The PDK used here is ASAP7 with modified .lib files: the timing, capacitance and power values were changed, while the .lef, .gds and wire RC files are unchanged. All results below are for the modified .lib, and differ from what the original PDK gives.

File: config.mk
export PLATFORM = asap7
export DESIGN_NAME = memory_writeback_stage
export DESIGN_NICKNAME = d
export VERILOG_FILES = /design/src/rtl/memory_writeback_stage.sv
export SDC_FILE = /design/constraint.sdc
export NUM_CORES = 1
export LEC_CHECK = 0
export ABC_AREA = 1
export ABC_CLOCK_PERIOD_IN_PS = 250
export BC_NLDM_LIB_FILES = /design/modified/asap7sc7p5t_AO_RVT_FF_nldm_211120.lib /design/modified/asap7sc7p5t_INVBUF_RVT_FF_nldm_220122.lib /design/modified/asap7sc7p5t_OA_RVT_FF_nldm_211120.lib /design/modified/asap7sc7p5t_SIMPLE_RVT_FF_nldm_211120.lib /design/modified/asap7sc7p5t_SEQ_RVT_FF_nldm_220123.lib
export BUFFER_PORTS_ARGS = -buffer_cell BUFx2_ASAP7_75t_R
export CAP_MARGIN = 20
export CORE_ASPECT_RATIO = 0.8
export CORE_MARGIN = 1
export CORE_UTILIZATION = 35
export CORNER = BC
export DETAILED_ROUTE_END_ITERATION = 16
export PLACE_DENSITY = 0.6
export SYNTH_ARGS = -nofsm -noshare
export SYNTH_HDL_FRONTEND = slang
export SYNTH_SLANG_ARGS = --single-unit
File: constraint.sdc
# times in ps, capacitances in fF
create_clock -name clk -period 250 [get_ports clk]
set_input_delay 50 -clock clk [delete_from_list [all_inputs] [get_ports clk]]
set_output_delay 50 -clock clk [all_outputs]
set_load 0.5 [all_outputs]
File: src/rtl/memory_writeback_stage.sv
// EX/MEM consumer: runs loads/stores against a req/ack data memory, stalls upstream
// while an access is outstanding, and captures one MEM/WB record per instruction.
module memory_writeback_stage #(
  parameter int DATA_W = 16,
  parameter int REG_W  = 4
) (
  input  logic              clk,
  input  logic              rst,
  input  logic              hlt_xm,
  input  logic              mem_read_xm,
  input  logic              mem_write_xm,
  input  logic              mem_to_reg_xm,
  input  logic              reg_write_xm,
  input  logic              pcs_xm,
  input  logic [REG_W-1:0]  write_reg_xm,
  input  logic [3:0]        opcode_xm,
  input  logic [DATA_W-1:0] next_pc_xm,
  input  logic [DATA_W-1:0] reg2_xm,
  input  logic [DATA_W-1:0] alu_out_xm,
  output logic              stall_xm,
  output logic              dmem_req,
  output logic              dmem_we,
  output logic [DATA_W-1:0] dmem_addr,
  output logic [DATA_W-1:0] dmem_wdata,
  input  logic [DATA_W-1:0] dmem_rdata,
  input  logic              dmem_ack,
  output logic              hlt_mw,
  output logic              reg_write_mw,
  output logic              mem_to_reg_mw,
  output logic              pcs_mw,
  output logic [REG_W-1:0]  write_reg_mw,
  output logic [3:0]        opcode_mw,
  output logic [DATA_W-1:0] mem_data_mw,
  output logic [DATA_W-1:0] wb_data_mw
);

  typedef enum logic {IDLE, ACCESS} state_t;

  typedef struct packed {
    logic              hlt;
    logic              reg_write;
    logic              mem_to_reg;
    logic              pcs;
    logic [REG_W-1:0]  write_reg;
    logic [3:0]        opcode;
    logic [DATA_W-1:0] mem_data;
    logic [DATA_W-1:0] wb_data;
  } mw_t;

  state_t            state_q, state_d;
  logic              req_q, req_d, we_q, we_d;
  logic [DATA_W-1:0] addr_q, addr_d, wdata_q, wdata_d;
  mw_t               mw_q, mw_d;
  logic              memop;

  always_comb begin
    state_d  = state_q;
    req_d    = req_q;
    we_d     = we_q;
    addr_d   = addr_q;
    wdata_d  = wdata_q;
    mw_d     = '0;
    stall_xm = 1'b0;
    memop    = mem_read_xm | mem_write_xm;

    unique case (state_q)
      IDLE: begin
        if (memop) begin
          stall_xm = 1'b1;
          state_d  = ACCESS;
          req_d    = 1'b1;
          we_d     = mem_write_xm;
          addr_d   = alu_out_xm;
          wdata_d  = reg2_xm;
        end
      end
      ACCESS: begin
        if (dmem_ack) begin
          req_d   = 1'b0;
          state_d = IDLE;
        end else begin
          stall_xm = 1'b1;
        end
      end
      default: state_d = IDLE;
    endcase

    // A stalled cycle leaves mw_d as an all-zero bubble.
    if (!stall_xm) begin
      mw_d.hlt        = hlt_xm;
      mw_d.reg_write  = reg_write_xm;
      mw_d.mem_to_reg = mem_to_reg_xm;
      mw_d.pcs        = pcs_xm;
      mw_d.write_reg  = write_reg_xm;
      mw_d.opcode     = opcode_xm;
      // Read-and-write was issued as a write, so the latched we decides.
      mw_d.mem_data   = (state_q == ACCESS && !we_q) ? dmem_rdata : '0;
      mw_d.wb_data    = pcs_xm ? next_pc_xm : (mem_to_reg_xm ? mw_d.mem_data : alu_out_xm);
    end
  end

  always_ff @(posedge clk) begin
    if (!rst) begin
      state_q <= IDLE;
      req_q   <= 1'b0;
      we_q    <= 1'b0;
      addr_q  <= '0;
      wdata_q <= '0;
      mw_q    <= '0;
    end else begin
      state_q <= state_d;
      req_q   <= req_d;
      we_q    <= we_d;
      addr_q  <= addr_d;
      wdata_q <= wdata_d;
      mw_q    <= mw_d;
    end
  end

  assign dmem_req      = req_q;
  assign dmem_we       = we_q;
  assign dmem_addr     = addr_q;
  assign dmem_wdata    = wdata_q;
  assign hlt_mw        = mw_q.hlt;
  assign reg_write_mw  = mw_q.reg_write;
  assign mem_to_reg_mw = mw_q.mem_to_reg;
  assign pcs_mw        = mw_q.pcs;
  assign write_reg_mw  = mw_q.write_reg;
  assign opcode_mw     = mw_q.opcode;
  assign mem_data_mw   = mw_q.mem_data;
  assign wb_data_mw    = mw_q.wb_data;

endmodule
File: asap7_excerpts/config.mk
# From asap7/config.mk (excerpt)
# The design's config.mk overrides what is set with ?=.
export DONT_USE_CELLS          = *x1p*_ASAP7* *xp*_ASAP7*
export DONT_USE_CELLS          += SDF* ICG*
export IO_PLACER_H             ?= M4
export IO_PLACER_V             ?= M5
export MIN_ROUTING_LAYER       ?= M2
export MIN_CLK_ROUTING_LAYER   ?= M4
export MAX_ROUTING_LAYER       ?= M7
File: asap7_excerpts/tech.lef
# From asap7/lef/asap7_tech_1x_201209.lef (excerpt)
LAYER M2
  TYPE ROUTING ;
  DIRECTION HORIZONTAL ;
  WIDTH 0.018 ;
  PITCH 0.045 0.036 ;
END M2
LAYER M3
  TYPE ROUTING ;
  DIRECTION VERTICAL ;
  PITCH 0.036 ;
  WIDTH 0.018 ;
END M3
LAYER M4
  TYPE ROUTING ;
  DIRECTION HORIZONTAL ;
  PITCH 0.048 ;
  WIDTH 0.024 ;
END M4
LAYER M5
  TYPE ROUTING ;
  DIRECTION VERTICAL ;
  PITCH 0.048 ;
  WIDTH 0.024 ;
END M5
LAYER M6
  TYPE ROUTING ;
  DIRECTION HORIZONTAL ;
  PITCH 0.064 ;
  WIDTH 0.032 ;
END M6
LAYER M7
  TYPE ROUTING ;
  DIRECTION VERTICAL ;
  PITCH 0.064 ;
  WIDTH 0.032 ;
  TYPE ROUTING ;
  DIRECTION VERTICAL ;
END M7
# From asap7/lef/asap7sc7p5t_28_R_1x_220121a.lef (excerpt)
SITE asap7sc7p5t
  CLASS CORE ;
  SIZE 0.054 BY 0.270 ;
END asap7sc7p5t
File: asap7_excerpts/setRC.tcl
# From asap7/setRC.tcl (excerpt)
# kohm/um and fF/um, for estimates until the routed wires are extracted.
set_layer_rc -layer M2 -resistance 4.62311E-02 -capacitance 1.84542E-01
set_layer_rc -layer M3 -resistance 3.63251E-02 -capacitance 1.53955E-01
set_layer_rc -layer M4 -resistance 2.03083E-02 -capacitance 1.89434E-01
set_layer_rc -layer M5 -resistance 1.93005E-02 -capacitance 1.71593E-01
set_layer_rc -layer M6 -resistance 1.18619E-02 -capacitance 1.76146E-01
set_layer_rc -layer M7 -resistance 1.25311E-02 -capacitance 1.47030E-01
set_wire_rc -signal -resistance 3.23151E-02 -capacitance 1.73323E-01
set_wire_rc -clock -resistance 5.13971E-02 -capacitance 1.44549E-01
File: asap7_excerpts/modified/cells.lib
/* Modified .lib (not the original ASAP7 values) */
/* Excerpt of the modified library that the flow read. Cells: for some kinds of gate, the type with
   the most total area after synthesis of run 1. It also covers part of the worst setup path after
   layout of run 1. Delay tables are given for some arcs of that path, cut to the rows and columns
   near its slews and loads. Further tables are examples, with their first few index points only.
   Units and nominal conditions, the same in each file, are given once. Other cells, attributes and
   tables are omitted. */
/* /design/modified/asap7sc7p5t_AO_RVT_FF_nldm_211120.lib (modified) */
library (asap7sc7p5t_AO_RVT_FF_nldm_211120) {
  delay_model : table_lookup;
  capacitive_load_unit (1,ff);
  leakage_power_unit : "1pW";
  time_unit : "1ps";
  voltage_unit : "1V";
  input_threshold_pct_fall : 50;
  input_threshold_pct_rise : 50;
  nom_voltage : 0.77;
  output_threshold_pct_fall : 50;
  output_threshold_pct_rise : 50;
  slew_lower_threshold_pct_fall : 10;
  slew_lower_threshold_pct_rise : 10;
  slew_upper_threshold_pct_fall : 90;
  slew_upper_threshold_pct_rise : 90;
  lu_table_template (delay_template_7x7_x1) {
    variable_1 : input_net_transition;
    variable_2 : total_output_net_capacitance;
  }
  power_lut_template (power_template_7x7_x1) {
    variable_1 : input_transition_time;
    variable_2 : total_output_net_capacitance;
  }
  cell (AOI21x1_ASAP7_75t_R) {
    area : 0.11664;
    leakage_power () {
      value : 44.4359;
    }
    pin (Y) {
      direction : output;
      function : "(!A1 * !B) + (!A2 * !B)";
      max_capacitance : 23.04;
      timing () {
        related_pin : "A1";
        timing_sense : negative_unate;
        timing_type : combinational;
        cell_rise (delay_template_7x7_x1) {
          index_1 ("5, 10");
          index_2 ("0.36, 0.72");
          values ( \
            "4.83419, 5.67354", \
            "5.59576, 6.52886" \
          );
        }
      }
      internal_power () {
        related_pin : "B";
        when : "(!A1 * !A2)";
        rise_power (power_template_7x7_x1) {
          index_1 ("5, 10, 20");
          index_2 ("0.36, 0.72, 1.44");
          values ( \
            "0.321552, 0.326286, 0.331206", \
            "0.316141, 0.318767, 0.3234", \
            "0.320343, 0.321283, 0.322969" \
          );
        }
      }
    }
    pin (A1) {
      direction : input;
      capacitance : 1.11581;
      rise_capacitance : 1.10095;
      fall_capacitance : 1.11581;
    }
    pin (A2) {
      direction : input;
      capacitance : 0.980793;
      rise_capacitance : 0.979956;
      fall_capacitance : 0.980793;
    }
    pin (B) {
      direction : input;
      capacitance : 1.11746;
      rise_capacitance : 1.11746;
      fall_capacitance : 1.11522;
    }
  }
}
/* /design/modified/asap7sc7p5t_INVBUF_RVT_FF_nldm_220122.lib (modified) */
library (asap7sc7p5t_INVBUF_RVT_FF_nldm_211120) {
  lu_table_template (delay_template_7x7_x1) {
    variable_1 : input_net_transition;
    variable_2 : total_output_net_capacitance;
  }
  power_lut_template (power_template_7x7_x1) {
    variable_1 : input_transition_time;
    variable_2 : total_output_net_capacitance;
  }
  cell (BUFx2_ASAP7_75t_R) {
    area : 0.0729;
    leakage_power () {
      value : 75.6714;
    }
    pin (Y) {
      direction : output;
      function : "A";
      max_capacitance : 92.16;
      timing () {
        related_pin : "A";
        timing_sense : positive_unate;
        timing_type : combinational;
        cell_rise (delay_template_7x7_x1) {
          index_1 ("5, 10");
          index_2 ("1.44, 2.88, 5.76");
          values ( \
            "16.2979, 19.2352, 24.4436", \
            "18.2563, 21.186, 26.3976" \
          );
        }
      }
    }
    pin (A) {
      direction : input;
      capacitance : 0.727073;
      rise_capacitance : 0.727073;
      fall_capacitance : 0.72665;
    }
  }
  cell (INVx1_ASAP7_75t_R) {
    area : 0.04374;
    leakage_power () {
      value : 26.4191;
    }
    pin (Y) {
      direction : output;
      function : "!A";
      max_capacitance : 46.08;
      internal_power () {
        related_pin : "A";
        rise_power (power_template_7x7_x1) {
          index_1 ("5, 10");
          index_2 ("0.72, 1.44, 2.88");
          values ( \
            "0.110841, 0.114156, 0.116876", \
            "0.106721, 0.108716, 0.110735" \
          );
        }
      }
    }
    pin (A) {
      direction : input;
      capacitance : 0.758925;
      rise_capacitance : 0.758883;
      fall_capacitance : 0.758925;
    }
  }
  cell (INVx4_ASAP7_75t_R) {
    area : 0.08748;
    pin (Y) {
      direction : output;
      function : "!A";
      max_capacitance : 184.32;
      timing () {
        related_pin : "A";
        timing_sense : negative_unate;
        timing_type : combinational;
        cell_fall (delay_template_7x7_x1) {
          index_1 ("40, 80");
          index_2 ("2.88, 5.76, 11.52");
          values ( \
            "12.0439, 17.1765, 24.9874", \
            "14.9009, 21.6741, 32.0113" \
          );
        }
      }
    }
    pin (A) {
      direction : input;
      capacitance : 2.87856;
      rise_capacitance : 2.87856;
      fall_capacitance : 2.87447;
    }
  }
}
/* /design/modified/asap7sc7p5t_SIMPLE_RVT_FF_nldm_211120.lib (modified) */
library (asap7sc7p5t_SIMPLE_RVT_FF_nldm_250407) {
  lu_table_template (delay_template_7x7) {
    variable_1 : input_net_transition;
    variable_2 : total_output_net_capacitance;
  }
  cell (AND2x2_ASAP7_75t_R) {
    area : 0.08748;
    cell_leakage_power : 92.3034;
    leakage_power () {
      value : 92.3034;
    }
    pin (Y) {
      direction : output;
      function : "(A * B)";
      max_capacitance : 92.16;
      timing () {
        related_pin : "B";
        timing_sense : positive_unate;
        timing_type : combinational;
        cell_rise (delay_template_7x7) {
          index_1 ("10, 20");
          index_2 ("1.44, 2.88");
          values ( \
            "14.2466, 16.472", \
            "16.6199, 18.8441" \
          );
        }
      }
    }
    pin (A) {
      direction : input;
      capacitance : 0.656011;
      rise_capacitance : 0.656011;
      fall_capacitance : 0.642914;
    }
    pin (B) {
      direction : input;
      capacitance : 0.669333;
      rise_capacitance : 0.668321;
      fall_capacitance : 0.669333;
    }
  }
  cell (NAND2x1_ASAP7_75t_R) {
    area : 0.08748;
    cell_leakage_power : 37.2416;
    leakage_power () {
      value : 37.2416;
    }
    pin (Y) {
      direction : output;
      function : "(!A) + (!B)";
      max_capacitance : 46.08;
    }
    pin (A) {
      direction : input;
      capacitance : 1.01424;
      rise_capacitance : 1.01424;
      fall_capacitance : 0.982591;
    }
    pin (B) {
      direction : input;
      capacitance : 1.01572;
      rise_capacitance : 1.0142;
      fall_capacitance : 1.01572;
    }
  }
  cell (NAND2x2_ASAP7_75t_R) {
    area : 0.1458;
    pin (Y) {
      direction : output;
      function : "(!A) + (!B)";
      max_capacitance : 92.16;
      timing () {
        related_pin : "B";
        timing_sense : negative_unate;
        timing_type : combinational;
        cell_rise (delay_template_7x7) {
          index_1 ("10, 20, 40, 80");
          index_2 ("2.88, 5.76, 11.52");
          values ( \
            "9.03771, 12.6464, 19.654", \
            "11.6683, 15.6762, 22.707", \
            "15.3927, 20.6535, 28.8941", \
            "20.8785, 27.7859, 38.615" \
          );
        }
      }
    }
    pin (A) {
      direction : input;
      capacitance : 1.97314;
      rise_capacitance : 1.97314;
      fall_capacitance : 1.91402;
    }
    pin (B) {
      direction : input;
      capacitance : 2.08845;
      rise_capacitance : 2.08487;
      fall_capacitance : 2.08845;
    }
  }
  cell (NOR2x1_ASAP7_75t_R) {
    area : 0.08748;
    cell_leakage_power : 31.6523;
    leakage_power () {
      value : 31.6523;
    }
    pin (Y) {
      direction : output;
      function : "(!A * !B)";
      max_capacitance : 46.08;
      timing () {
        related_pin : "A";
        timing_sense : negative_unate;
        timing_type : combinational;
        cell_rise (delay_template_7x7) {
          index_1 ("5, 10, 20");
          index_2 ("0.72, 1.44, 2.88");
          values ( \
            "7.68816, 9.82867, 14.0152", \
            "9.06912, 11.278, 15.4855", \
            "10.8482, 13.4818, 18.157" \
          );
        }
      }
    }
    pin (A) {
      direction : input;
      capacitance : 1.03497;
      rise_capacitance : 1.00011;
      fall_capacitance : 1.03497;
    }
    pin (B) {
      direction : input;
      capacitance : 1.04898;
      rise_capacitance : 1.04898;
      fall_capacitance : 1.04712;
    }
  }
}
/* /design/modified/asap7sc7p5t_SEQ_RVT_FF_nldm_220123.lib (modified) */
library (asap7sc7p5t_SEQ_RVT_FF_nldm_220123) {
  lu_table_template (delay_template_7x7) {
    variable_1 : input_net_transition;
    variable_2 : total_output_net_capacitance;
  }
  power_lut_template (passive_power_template_7x1) {
    variable_1 : input_transition_time;
  }
  cell (DFFHQNx1_ASAP7_75t_R) {
    area : 0.2916;
    leakage_power () {
      value : 140.149;
    }
    pin (QN) {
      direction : output;
      function : "IQN";
      max_capacitance : 46.08;
      timing () {
        related_pin : "CLK";
        timing_sense : non_unate;
        timing_type : rising_edge;
        cell_rise (delay_template_7x7) {
          index_1 ("10, 20, 40");
          index_2 ("2.88, 5.76");
          values ( \
            "50.2423, 60.6586", \
            "53.2046, 63.5992", \
            "57.434, 67.8274" \
          );
        }
      }
    }
    pin (CLK) {
      direction : input;
      capacitance : 0.647292;
      rise_capacitance : 0.641637;
      fall_capacitance : 0.647292;
      internal_power () {
        when : "(!D * !QN)";
        fall_power (passive_power_template_7x1) {
          index_1 ("5, 10, 20");
          values ( \
            "0.70074, 0.695084, 0.69005" \
          );
        }
      }
    }
    pin (D) {
      direction : input;
      capacitance : 0.770474;
      rise_capacitance : 0.770474;
      fall_capacitance : 0.767877;
    }
    ff (IQN,IQNN) {
      clocked_on : "CLK";
      next_state : "!D";
    }
  }
}
Results with the modified .lib:
# The excerpt's cells in the synthesized netlist of run 1
[synth_cells_by_type] cell="DFFHQNx1" n=79 total_area_um2=23.036
[synth_cells_by_type] cell="AOI21x1" n=50 total_area_um2=5.832
[synth_cells_by_type] cell="INVx1" n=120 total_area_um2=5.249
[synth_cells_by_type] cell="NAND2x1" n=24 total_area_um2=2.100
[synth_cells_by_type] cell="AND2x2" n=21 total_area_um2=1.837
[synth_cells_by_type] cell="NOR2x1" n=16 total_area_um2=1.400
[synth_cells_by_type] cell="BUFx2" n=18 total_area_um2=1.312
[synth_cells_by_type] cell="NAND2x2" n=1 total_area_um2=0.146
[synth_cells_by_type] cell="INVx4" n=1 total_area_um2=0.087
[synth_cells_by_type] cell="types not in the excerpt (9)" n=83 total_area_um2=8.238
[synth_cells_by_type] cell="total" n=413 total_area_um2=49.237

# Cell delays on the worst setup path of the routed design of run 1
# Loads are pin plus wire capacitance. Wire resistance can move a delay away from a plain table lookup.
[layout_launch] path_type="register to output" launch_clk_at_ps=65.3
[layout_arcs] cell="DFFHQNx1" pins="CLK -> QN" edge_in_out="rise -> rise" input_wire_delay_ps=0.0 input_slew_ps=26.1 load_cap_fF=4.29 arc_delay_ps=59.2 out_arrival_ps=124.5
[layout_arcs] cell="INVx4" pins="A -> Y" edge_in_out="rise -> fall" input_wire_delay_ps=0.7 input_slew_ps=40.0 load_cap_fF=5.15 arc_delay_ps=15.9 out_arrival_ps=141.2
[layout_arcs] cell="NAND2x2" pins="B -> Y" edge_in_out="fall -> rise" input_wire_delay_ps=0.3 input_slew_ps=21.1 load_cap_fF=3.57 arc_delay_ps=12.7 out_arrival_ps=154.2
[layout_arcs] cell="AND2x2" pins="B -> Y" edge_in_out="rise -> rise" input_wire_delay_ps=0.2 input_slew_ps=15.2 load_cap_fF=0.83 arc_delay_ps=14.5 out_arrival_ps=168.9
[layout_arcs] cell="BUFx2" pins="A -> Y" edge_in_out="rise -> rise" input_wire_delay_ps=0.1 input_slew_ps=6.1 load_cap_fF=0.77 arc_delay_ps=15.4 out_arrival_ps=184.3
[layout_capture] arrival_time_ps=184.4 t_required_ps=200.0 setup_slack_ps=15.6

Results with the modified .lib:
==> qor.yml, run 1 <==
status:
  run_status: "completed"
worst_setup_path:
  worstSetupStartpointType: "register"
  critPathArrivalTime_ps: 184
  critPathRequiredTime_ps: 200
  worstSetupEndpointType: "output port"
  ff2ff_setup_slack_ps: 57
  worstSetupPathType: "reg2out"
  crit_fanout: 4
sta:
  hold_viol_final: 0
  slew_headroom_pct: 55.37
  worst_slack_ps: 15.62
  unrepaired_setup_endpoints_after_global_routing: "false"
  timing_worst_slew_pin_value_ps: 142.8
  report.final.slew_viol_count: 0
  fin_worst_skew_ps: 4.102
  whs_ps: 3.000
  setup-violations-final: 0
  period_share_pct: 93.75
  clock.fmax_mhz: 4267
  fin_crit_ps: 234.4
  setup_tns_ps: 0
clocking:
  cts-htree-levels: 3
  clock_latency_on_the_worst_skew_pair_ps: 65
  clk_pin_slew_ps: 26
  cts_sinks: 79
  tritoncts_clock_tree: "done"
  cts_buffer_depth: 2
  root_buffer: "BUFx4_ASAP7_75t_R"
  quantity_of_hold_fixing_buffers_added_after_cts: 21
  number_of_cts_inserted_buffers: 9
  cts.repair.resized: 0
  number_of_setup_buffers_added_after_cts: 0
detailed_routing:
  drt_iter0_drc: 81
  post-route-drc-count: 0
  drt-wirelength-per-cell_um: 1.682
  totalWireLength_mm: 1.139
  count_of_nets_left_with_antenna_violations_after_detail_routing: 0
  drt_pre_antenna_iters: 4
  detail_route.wirelength.m2_um: 474
  m4WireLength_um: 125
  m3WireLength_um: 459
  routed-via-count: 3697
  viasPerCell: 5.461
place:
  hpwl_um: 900
  place_worst_setup_slack_ps: 46.19
  buffer_ports.inserted: 159
  dpl.cell_count: 635
  global_placement_routability_congestion: 0.5423
yosys:
  netlist_instances: 413
  synth_largest_area_cell: "DFFHQNx1_ASAP7_75t_R"
  synthDistinctLibCells: 18
  synth-seq-area-share_pct: 46.79
  syn_nets: 494
  synth_top_area_share_pct: 46.79
  synth_seq_cells: 79
  ys_top_cells_by_area: "DFFHQNx1_ASAP7_75t_R, AOI21x1_ASAP7_75t_R, INVx1_ASAP7_75t_R"
  synth.avg_cell_area_um2: 0.1192
  netlist_area_um2: 49.24
  yosys_warns: 1
grt:
  global_route.usage.total_pct: 7.560
  pin_count_of_the_biggest_net_entering_global_routing: 34
  number_of_global_route_vias_before_repair: 3872
  grt_overflow_total: 0
  global_route_wire_length_before_repair_mm: 1.825
power_and_ir_drop:
  cellPowerDensity_nw_per_um2: 15360
  p_total_w: 0.001008
  power.ir.vdd_worst_uv: 3875
  power.static_leakage_nw: 29.79
floorplanning:
  floorplan.rows: 38
  initial_util_pct: 36.27
  die_w_um: 15.26
  overall_die_height_um: 12.61
  die-area_um2: 192.4
  io_pins: 160
  core_area_um2: 135.7
finish:
  area_delta_synth_final_pct: 33.28
  nets: 678
  diode_count: 0
  commonest_cells_after_routing_fill_and_taps_aside: "BUFx2_ASAP7_75t_R, INVx1_ASAP7_75t_R, DFFHQNx1_ASAP7_75t_R"
  post_route_cells_drive_above_1_share_pct: 39.27
  final_cells: 677
  layout.cells.most_common: "BUFx2_ASAP7_75t_R"
worst_hold_path:
  min-delay-path-class: "in2reg"
flow_run:
  max_cap_violations: 0
-- critical path, stage by stage, from the launching register on --
cell and delay, ps:
DFFHQNx1_ASAP7_75t_R 59, INVx4_ASAP7_75t_R 16, NAND2x2_ASAP7_75t_R 13, AND2x2_ASAP7_75t_R 15
BUFx2_ASAP7_75t_R 15
-- flip-flops by register name (all words and copies together), names as in the netlist --
signal         flops
reg_write_mw       1
dmem_req           1
mem_to_reg_mw      1
state_q            1
dmem_wdata        16
wb_data_mw        16
mem_data_mw       16
pcs_mw             1
dmem_addr         16
write_reg_mw       4
hlt_mw             1
opcode_mw          4
dmem_we            1
-- final timing paths --
path | startpoint | to | cells after the start
max | state_q$_SDFF_PN0_ | stall_xm | 4
min | reg2_xm[6] | dmem_wdata[6]$_SDFFE_PN0P_ | 4
max reg2reg | state_q$_SDFF_PN0_ | dmem_wdata[1]$_SDFFE_PN0P_ | 5
min reg2reg | dmem_wdata[10]$_SDFFE_PN0P_ | dmem_wdata[10]$_SDFFE_PN0P_ | 1
-- layer usage --
| layer | vias to the layer above | track usage [%] | part of all wire, % |
|---|---|---|---|
| M7 | - | 0 | 0 |
| M6 | 0 | 0 | 0 |
| M5 | 0 | 3.477 | 6.9 |
| M4 | 98 | 4.650 | 11 |
| M3 | 215 | 12.54 | 40 |
| M2 | 1793 | 17.06 | 42 |
| M1 | 1591 | - | - |
-- logic make-up after synthesis --
group	count (synthesis)	synth area share [%]
flops	79	46.79
simple gates	81	16.08
buf+inv	144	14.81
compound gates	109	22.33
-- synthesized netlist by cell type --
master	n
INVx1_ASAP7_75t_R	120
INVx6_ASAP7_75t_R	1
BUFx3_ASAP7_75t_R	1
NAND2x1_ASAP7_75t_R	24
AND2x2_ASAP7_75t_R	21
BUFx12f_ASAP7_75t_R	1
AND3x1_ASAP7_75t_R	8
DFFHQNx1_ASAP7_75t_R	79
BUFx2_ASAP7_75t_R	18
BUFx4f_ASAP7_75t_R	1
INVx2_ASAP7_75t_R	1
NAND2x2_ASAP7_75t_R	1
NOR2x1_ASAP7_75t_R	16
AOI21x1_ASAP7_75t_R	50
NOR2x2_ASAP7_75t_R	2
AO21x1_ASAP7_75t_R	59
NAND3x1_ASAP7_75t_R	9
INVx4_ASAP7_75t_R	1
-- area by class of cell --
type	instances	area, µm²
clock buffer	12	1.268
clock inverter	3	0.2479
fill	764	70.12
inverter	123	5.511
multi-input combinational	190	18.91
sequential	79	23.04
tap	76	2.216
timing repair buffer	194	14.43
-- power breakdown --
group	internal [W]	switching, W
combinational	0.0000926	0.000107
clock	0.000102	0.000198
sequential	0.000490	0.0000184
-- per-stage QoR --
stage	instance area [µm²]	util [%]
global route	65.62	48.35
detailed placement	62.14	45.78
CTS	65.19	48.02
floorplan	49.24	-
finish	65.62	48.35
global placement	62.14	45.78
Note: power is estimated with default switching activity, not from simulation.
==> run 2, diff against run 1 <==
Settings changed: CORE_ASPECT_RATIO 0.8 to default.
Results with the modified .lib:
==> run 2 against run 1 <==
  * Largest power group unchanged
  * Highest routed layer unchanged
  * Die area fell by 0.15%
  * Final area fell by 0.31%
  * First-iteration DRC count is 54% lower
  * Setup slack improved by 0.73 ps
  * Combinational power shrank 2%
  * Sequential power is essentially flat
  * Global-route usage decreased by 0.49 points
  * Critical path type unchanged
  * Clock skew increased by 0.39 ps
==> qor.yml, run 2 (same netlist as run 1, synthesis figures left out) <==
status:
  run_status: "completed"
finish:
  post_route_cells_drive_above_1_share_pct: 38.86
  layout.cells.most_common: "BUFx2_ASAP7_75t_R"
  nets: 673
  diode_count: 0
  commonest_cells_after_routing_fill_and_taps_aside: "BUFx2_ASAP7_75t_R, INVx1_ASAP7_75t_R, DFFHQNx1_ASAP7_75t_R"
  postLayoutCellArea_um2: 65.42
  area_delta_synth_final_pct: 32.87
clocking:
  number_of_cts_inserted_buffers: 9
  cts_sinks: 79
  tritoncts_clock_tree: "done"
  cts-htree-levels: 3
  number_of_setup_buffers_added_after_cts: 0
  clk_pin_slew_ps: 27
  root_buffer: "BUFx4_ASAP7_75t_R"
  clock_latency_on_the_worst_skew_pair_ps: 65
  cts_buffer_depth: 2
grt:
  global_route.usage.total_pct: 7.068
  number_of_global_route_vias_before_repair: 3720
  global_route_wire_length_before_repair_mm: 1.723
  pin_count_of_the_biggest_net_entering_global_routing: 34
  grt_overflow_total: 0
floorplanning:
  initial_util_pct: 35.86
  core_area_um2: 137.3
  io_pins: 160
  overall_die_height_um: 13.86
  die-area_um2: 192.1
  die_w_um: 13.86
  floorplan.rows: 43
flow_run:
  max_cap_violations: 0
worst_setup_path:
  worstSetupStartpointType: "register"
  critPathRequiredTime_ps: 200
  crit_path_top_delay_cell: "DFFHQNx1_ASAP7_75t_R"
  critPathBufInv: 2
  worstSetupEndpointType: "output port"
  worstPathCellList: "INVx4, NAND2x2, AND2x2, BUFx2"
  r2r_start: "state_q$_SDFF_PN0_"
  cpLargestDelayFamily: "flip-flops"
  worstSetupPathType: "reg2out"
  critPathArrivalTime_ps: 184
  crit_fanout: 4
  max_stage_delay_ps: 58
  timing.critical_path.from: "state_q$_SDFF_PN0_"
detailed_routing:
  totalWireLength_mm: 1.092
  drt_iter0_drc: 37
  drt_pre_antenna_iters: 2
  post-route-drc-count: 0
  routed-via-count: 3613
  viasPerCell: 5.290
  drt-wirelength-per-cell_um: 1.599
  count_of_nets_left_with_antenna_violations_after_detail_routing: 0
sta:
  hold_viol_final: 0
  unrepaired_setup_endpoints_after_global_routing: "false"
  slew_headroom_pct: 58.53
  setup-violations-final: 0
  report.final.slew_viol_count: 0
  period_share_pct: 93.46
  fin_worst_skew_ps: 4.495
  setup_tns_ps: 0
  worst_slack_ps: 16.35
  whs_ps: 3.778
  timing_worst_slew_pin_value_ps: 132.7
  clock.fmax_mhz: 4280
  fin_crit_ps: 233.6
power_and_ir_drop:
  power.ir.vdd_worst_uv: 4322
  power.static_leakage_nw: 29.44
  p_total_w: 0.0009957
  cellPowerDensity_nw_per_um2: 15220
place:
  hpwl_um: 877
  dpl-instance-area_um2: 62.40
  buffer_ports.inserted: 159
  place_worst_setup_slack_ps: 45.33
  global_placement_routability_congestion: 0.5369
worst_hold_path:
  min-delay-start: "reg2_xm[14]"
  min-delay-path-class: "in2reg"
-- run 2: metrics by stage --
| step | util [%] | std cells |
|---|---|---|
| after floorplan | - | 413 |
| after global placement | 45.45 | 646 |
| after detailed placement | 45.45 | 646 |
| after CTS | 47.59 | 682 |
| after global routing | 47.65 | 683 |
| final | 47.65 | 683 |
-- run 2: tightest hold or removal path, stage by stage --
cell	delay, ps
BUFx2_ASAP7_75t_R	13
INVx1_ASAP7_75t_R	6
AO21x1_ASAP7_75t_R	10
AOI21x1_ASAP7_75t_R	4
-- run 2: final cells by class --
class | count | area [µm²]
Fill cell | 763 | 71.88
Sequential cell | 79 | 23.04
Multi-Input combinational cell | 190 | 18.91
Timing Repair Buffer | 189 | 13.97
Inverter | 123 | 5.511
Tap cell | 86 | 2.508
Clock buffer | 12 | 1.181
Clock inverter | 4 | 0.3062
-- run 2: what timing repair did --
item | CTS | global route
endpoints found under the setup margin | 0 | 0
gates resized for setup | 0 | 0
endpoints found under the hold margin | 21 | 1
hold buffers | 20 | 1
-- run 2: path summary, 6_finish.rpt --
check | to | slack (ps) | cells after the start
setup / recovery | stall_xm | 16 | 4
hold / removal | dmem_wdata[14]$_SDFFE_PN0P_ | 4 | 4
setup reg to reg | dmem_wdata[11]$_SDFFE_PN0P_ | 58 | 5
hold reg to reg | dmem_wdata[1]$_SDFFE_PN0P_ | 39 | 1
-- run 2: metal layers --
metal | vias up | wire [µm] | track usage [%]
M1 | 1582 | - | -
M2 | 1744 | 445 | 15.10
M3 | 204 | 444 | 12.06
M4 | 83 | 112 | 3.796
M5 | 0 | 89 | 4.302
M6 | 0 | 0 | 0
M7 | - | 0 | 0
-- run 2: power by group --
group	internal, W	switching (W)
logic	0.0000902	0.000104
clock network	0.0000955	0.000196
registers	0.000490	0.0000196
total	0.000676	0.000320
==> run 3, diff against run 2 <==
Settings changed: BUFFER_PORTS_ARGS -buffer_cell BUFx2_ASAP7_75t_R to default, DONT_BUFFER_PORTS from default to 1, PLACE_DENSITY 0.6 to 0.49.
Results with the modified .lib:
==> run 3 against run 2 <==
  * Register-to-register slack lost 31 ps
  * Sequential share of layout area grew 2.5 points
  * Critical endpoint unchanged
  * Non-clock buffer count fell by 58
  * Hold slack worse by 1.3 ps
  * Core utilization down 3.1 points
  * Combinational power decreased by 13%
==> qor.yml, run 3 (same netlist as run 1, synthesis figures left out) <==
status:
  run_status: "completed"
worst_setup_path:
  worstSetupPathType: "reg2out"
  crit_fanout: 10
  max_stage_delay_ps: 58
  worstSetupStartpointType: "register"
  critPathBufInv: 1
  reg2regPathDepth: 6
  worstSetupEndpointType: "output port"
  critPathRequiredTime_ps: 200
  cpLargestDelayFamily: "flip-flops"
  ff2ff_setup_slack_ps: 27
  critical_path.reg2reg.endpoint: "wb_data_mw[5]$_SDFF_PP0_"
  critPathArrivalTime_ps: 178
  r2r_start: "state_q$_SDFF_PN0_"
  worstPathCellList: "INVx4, NAND2x2, AND2x2"
  crit_path_top_delay_cell: "DFFHQNx1_ASAP7_75t_R"
finish:
  commonest_cells_after_routing_fill_and_taps_aside: "BUFx2_ASAP7_75t_R, INVx1_ASAP7_75t_R, DFFHQNx1_ASAP7_75t_R"
  layout.cells.most_common: "BUFx2_ASAP7_75t_R"
  fillerInstances: 739
  post_route_cells_drive_above_1_share_pct: 32.28
  diode_count: 0
  area_delta_synth_final_pct: 24.22
  postLayoutCellArea_um2: 61.16
  seq_area_um2: 23.04
  nets: 615
  multi_input_comb_area_um2: 18.91
power_and_ir_drop:
  power.ir.vdd_worst_uv: 4696
  cellPowerDensity_nw_per_um2: 15980
  power.static_leakage_nw: 26.89
detailed_routing:
  totalWireLength_mm: 1.189
  drt-wirelength-per-cell_um: 1.902
  viasPerCell: 5.797
  drt_iter0_drc: 41
  count_of_nets_left_with_antenna_violations_after_detail_routing: 0
  drt_pre_antenna_iters: 4
  routed-via-count: 3623
  post-route-drc-count: 0
clocking:
  clock_latency_on_the_worst_skew_pair_ps: 65
  cts.repair.resized: 0
  cts_sinks: 79
  clk_pin_slew_ps: 27
  root_buffer: "BUFx4_ASAP7_75t_R"
  cts_buffer_depth: 2
  tritoncts_clock_tree: "done"
  number_of_cts_inserted_buffers: 9
  cts-htree-levels: 3
place:
  dpl-instance-area_um2: 50.64
  buffer_ports.inserted: 0
  global_placement_routability_congestion: 0.5556
  hpwl_um: 843.1
floorplanning:
  io_pins: 160
  initial_util_pct: 35.86
  core_area_um2: 137.3
  die_w_um: 13.86
  die-area_um2: 192.1
  overall_die_height_um: 13.86
  floorplan.rows: 43
sta:
  setup_tns_ps: 0
  fin_worst_skew_ps: 3.599
  hold_viol_final: 0
  setup-violations-final: 0
  slew_headroom_pct: 66.35
  clock.fmax_mhz: 4384
  unrepaired_setup_endpoints_after_global_routing: "false"
  fin_crit_ps: 228.1
  timing_worst_slew_pin_value_ps: 107.7
  report.final.slew_viol_count: 0
  period_share_pct: 91.25
flow_run:
  max_cap_violations: 0
grt:
  pin_count_of_the_biggest_net_entering_global_routing: 34
  global_route_wire_length_before_repair_mm: 1.817
  number_of_global_route_vias_before_repair: 3672
  grt_overflow_total: 0
  global_route.usage.total_pct: 7.674
worst_hold_path:
  min-delay-start: "reg2_xm[1]"
  hold_path_depth: 4
  worstHoldEndpoint: "dmem_wdata[1]$_SDFFE_PN0P_"
  min-delay-path-class: "in2reg"
-- run 3: worst max path at each step --
| stage | endpoint | slack (ps) | startpoint | cells past startpoint |
|---|---|---|---|---|
| after floorplan | wb_data_mw[0]$_SDFF_PP0_ | 61 | state_q$_SDFF_PN0_ | 6 |
| after global routing | stall_xm | 12 | state_q$_SDFF_PN0_ | 3 |
| final | stall_xm | 22 | state_q$_SDFF_PN0_ | 3 |
| after CTS | stall_xm | 20 | state_q$_SDFF_PN0_ | 3 |
| after global placement | dmem_wdata[4]$_SDFFE_PN0P_ | 46 | state_q$_SDFF_PN0_ | 5 |
| after detailed placement | dmem_wdata[2]$_SDFFE_PN0P_ | 46 | state_q$_SDFF_PN0_ | 5 |
-- run 3: layout make-up --
class                           count  share of cell area (%)
Sequential cell                    79                   37.66
Multi-Input combinational cell    190                   30.92
Inverter                          123                   9.011
Clock buffer                       12                   1.931
Clock inverter                      4                  0.5006
Tap cell                           86                   4.100
Timing Repair Buffer              131                   15.88
-- run 3: per-layer routing --
metal	global-route usage, %	vias up	wire (µm)
M4	4.493	100	134
M6	0	0	0
M2	15.46	1814	446
M5	4.431	0	91
M7	0	-	0
M3	13.79	243	518
M1	-	1466	-
-- run 3: worst min-delay path, delay by kind of cell --
family / cells / cell delay, ps
buf+inv: 2 / 20
compound gates: 2 / 15
-- run 3: through the flow --
step	util [%]	power, W	hold WS (ps)	cells	worst slack, ps
after detailed placement	36.88	0.0006552	38.78	485	45.82
after CTS	43.33	0.0009781	-11.65	602	19.65
after global routing	44.55	0.001013	0.3253	625	11.61
final	44.55	0.0009777	2.493	625	21.88
after floorplan	-	0.0006466	37.61	413	60.85
after global placement	36.88	0.0006548	38.30	485	46.41
-- run 3: where the power goes --
part,switching [W],internal [W]
clock network,0.000202,0.0000957
registers,0.0000198,0.000490
logic,0.0000958,0.0000744
-- run 3: what timing repair did --
action | CTS | global route
endpoints found under the hold margin | 79 | 26
hold buffers | 101 | 23
setup buffers | 0 | 0
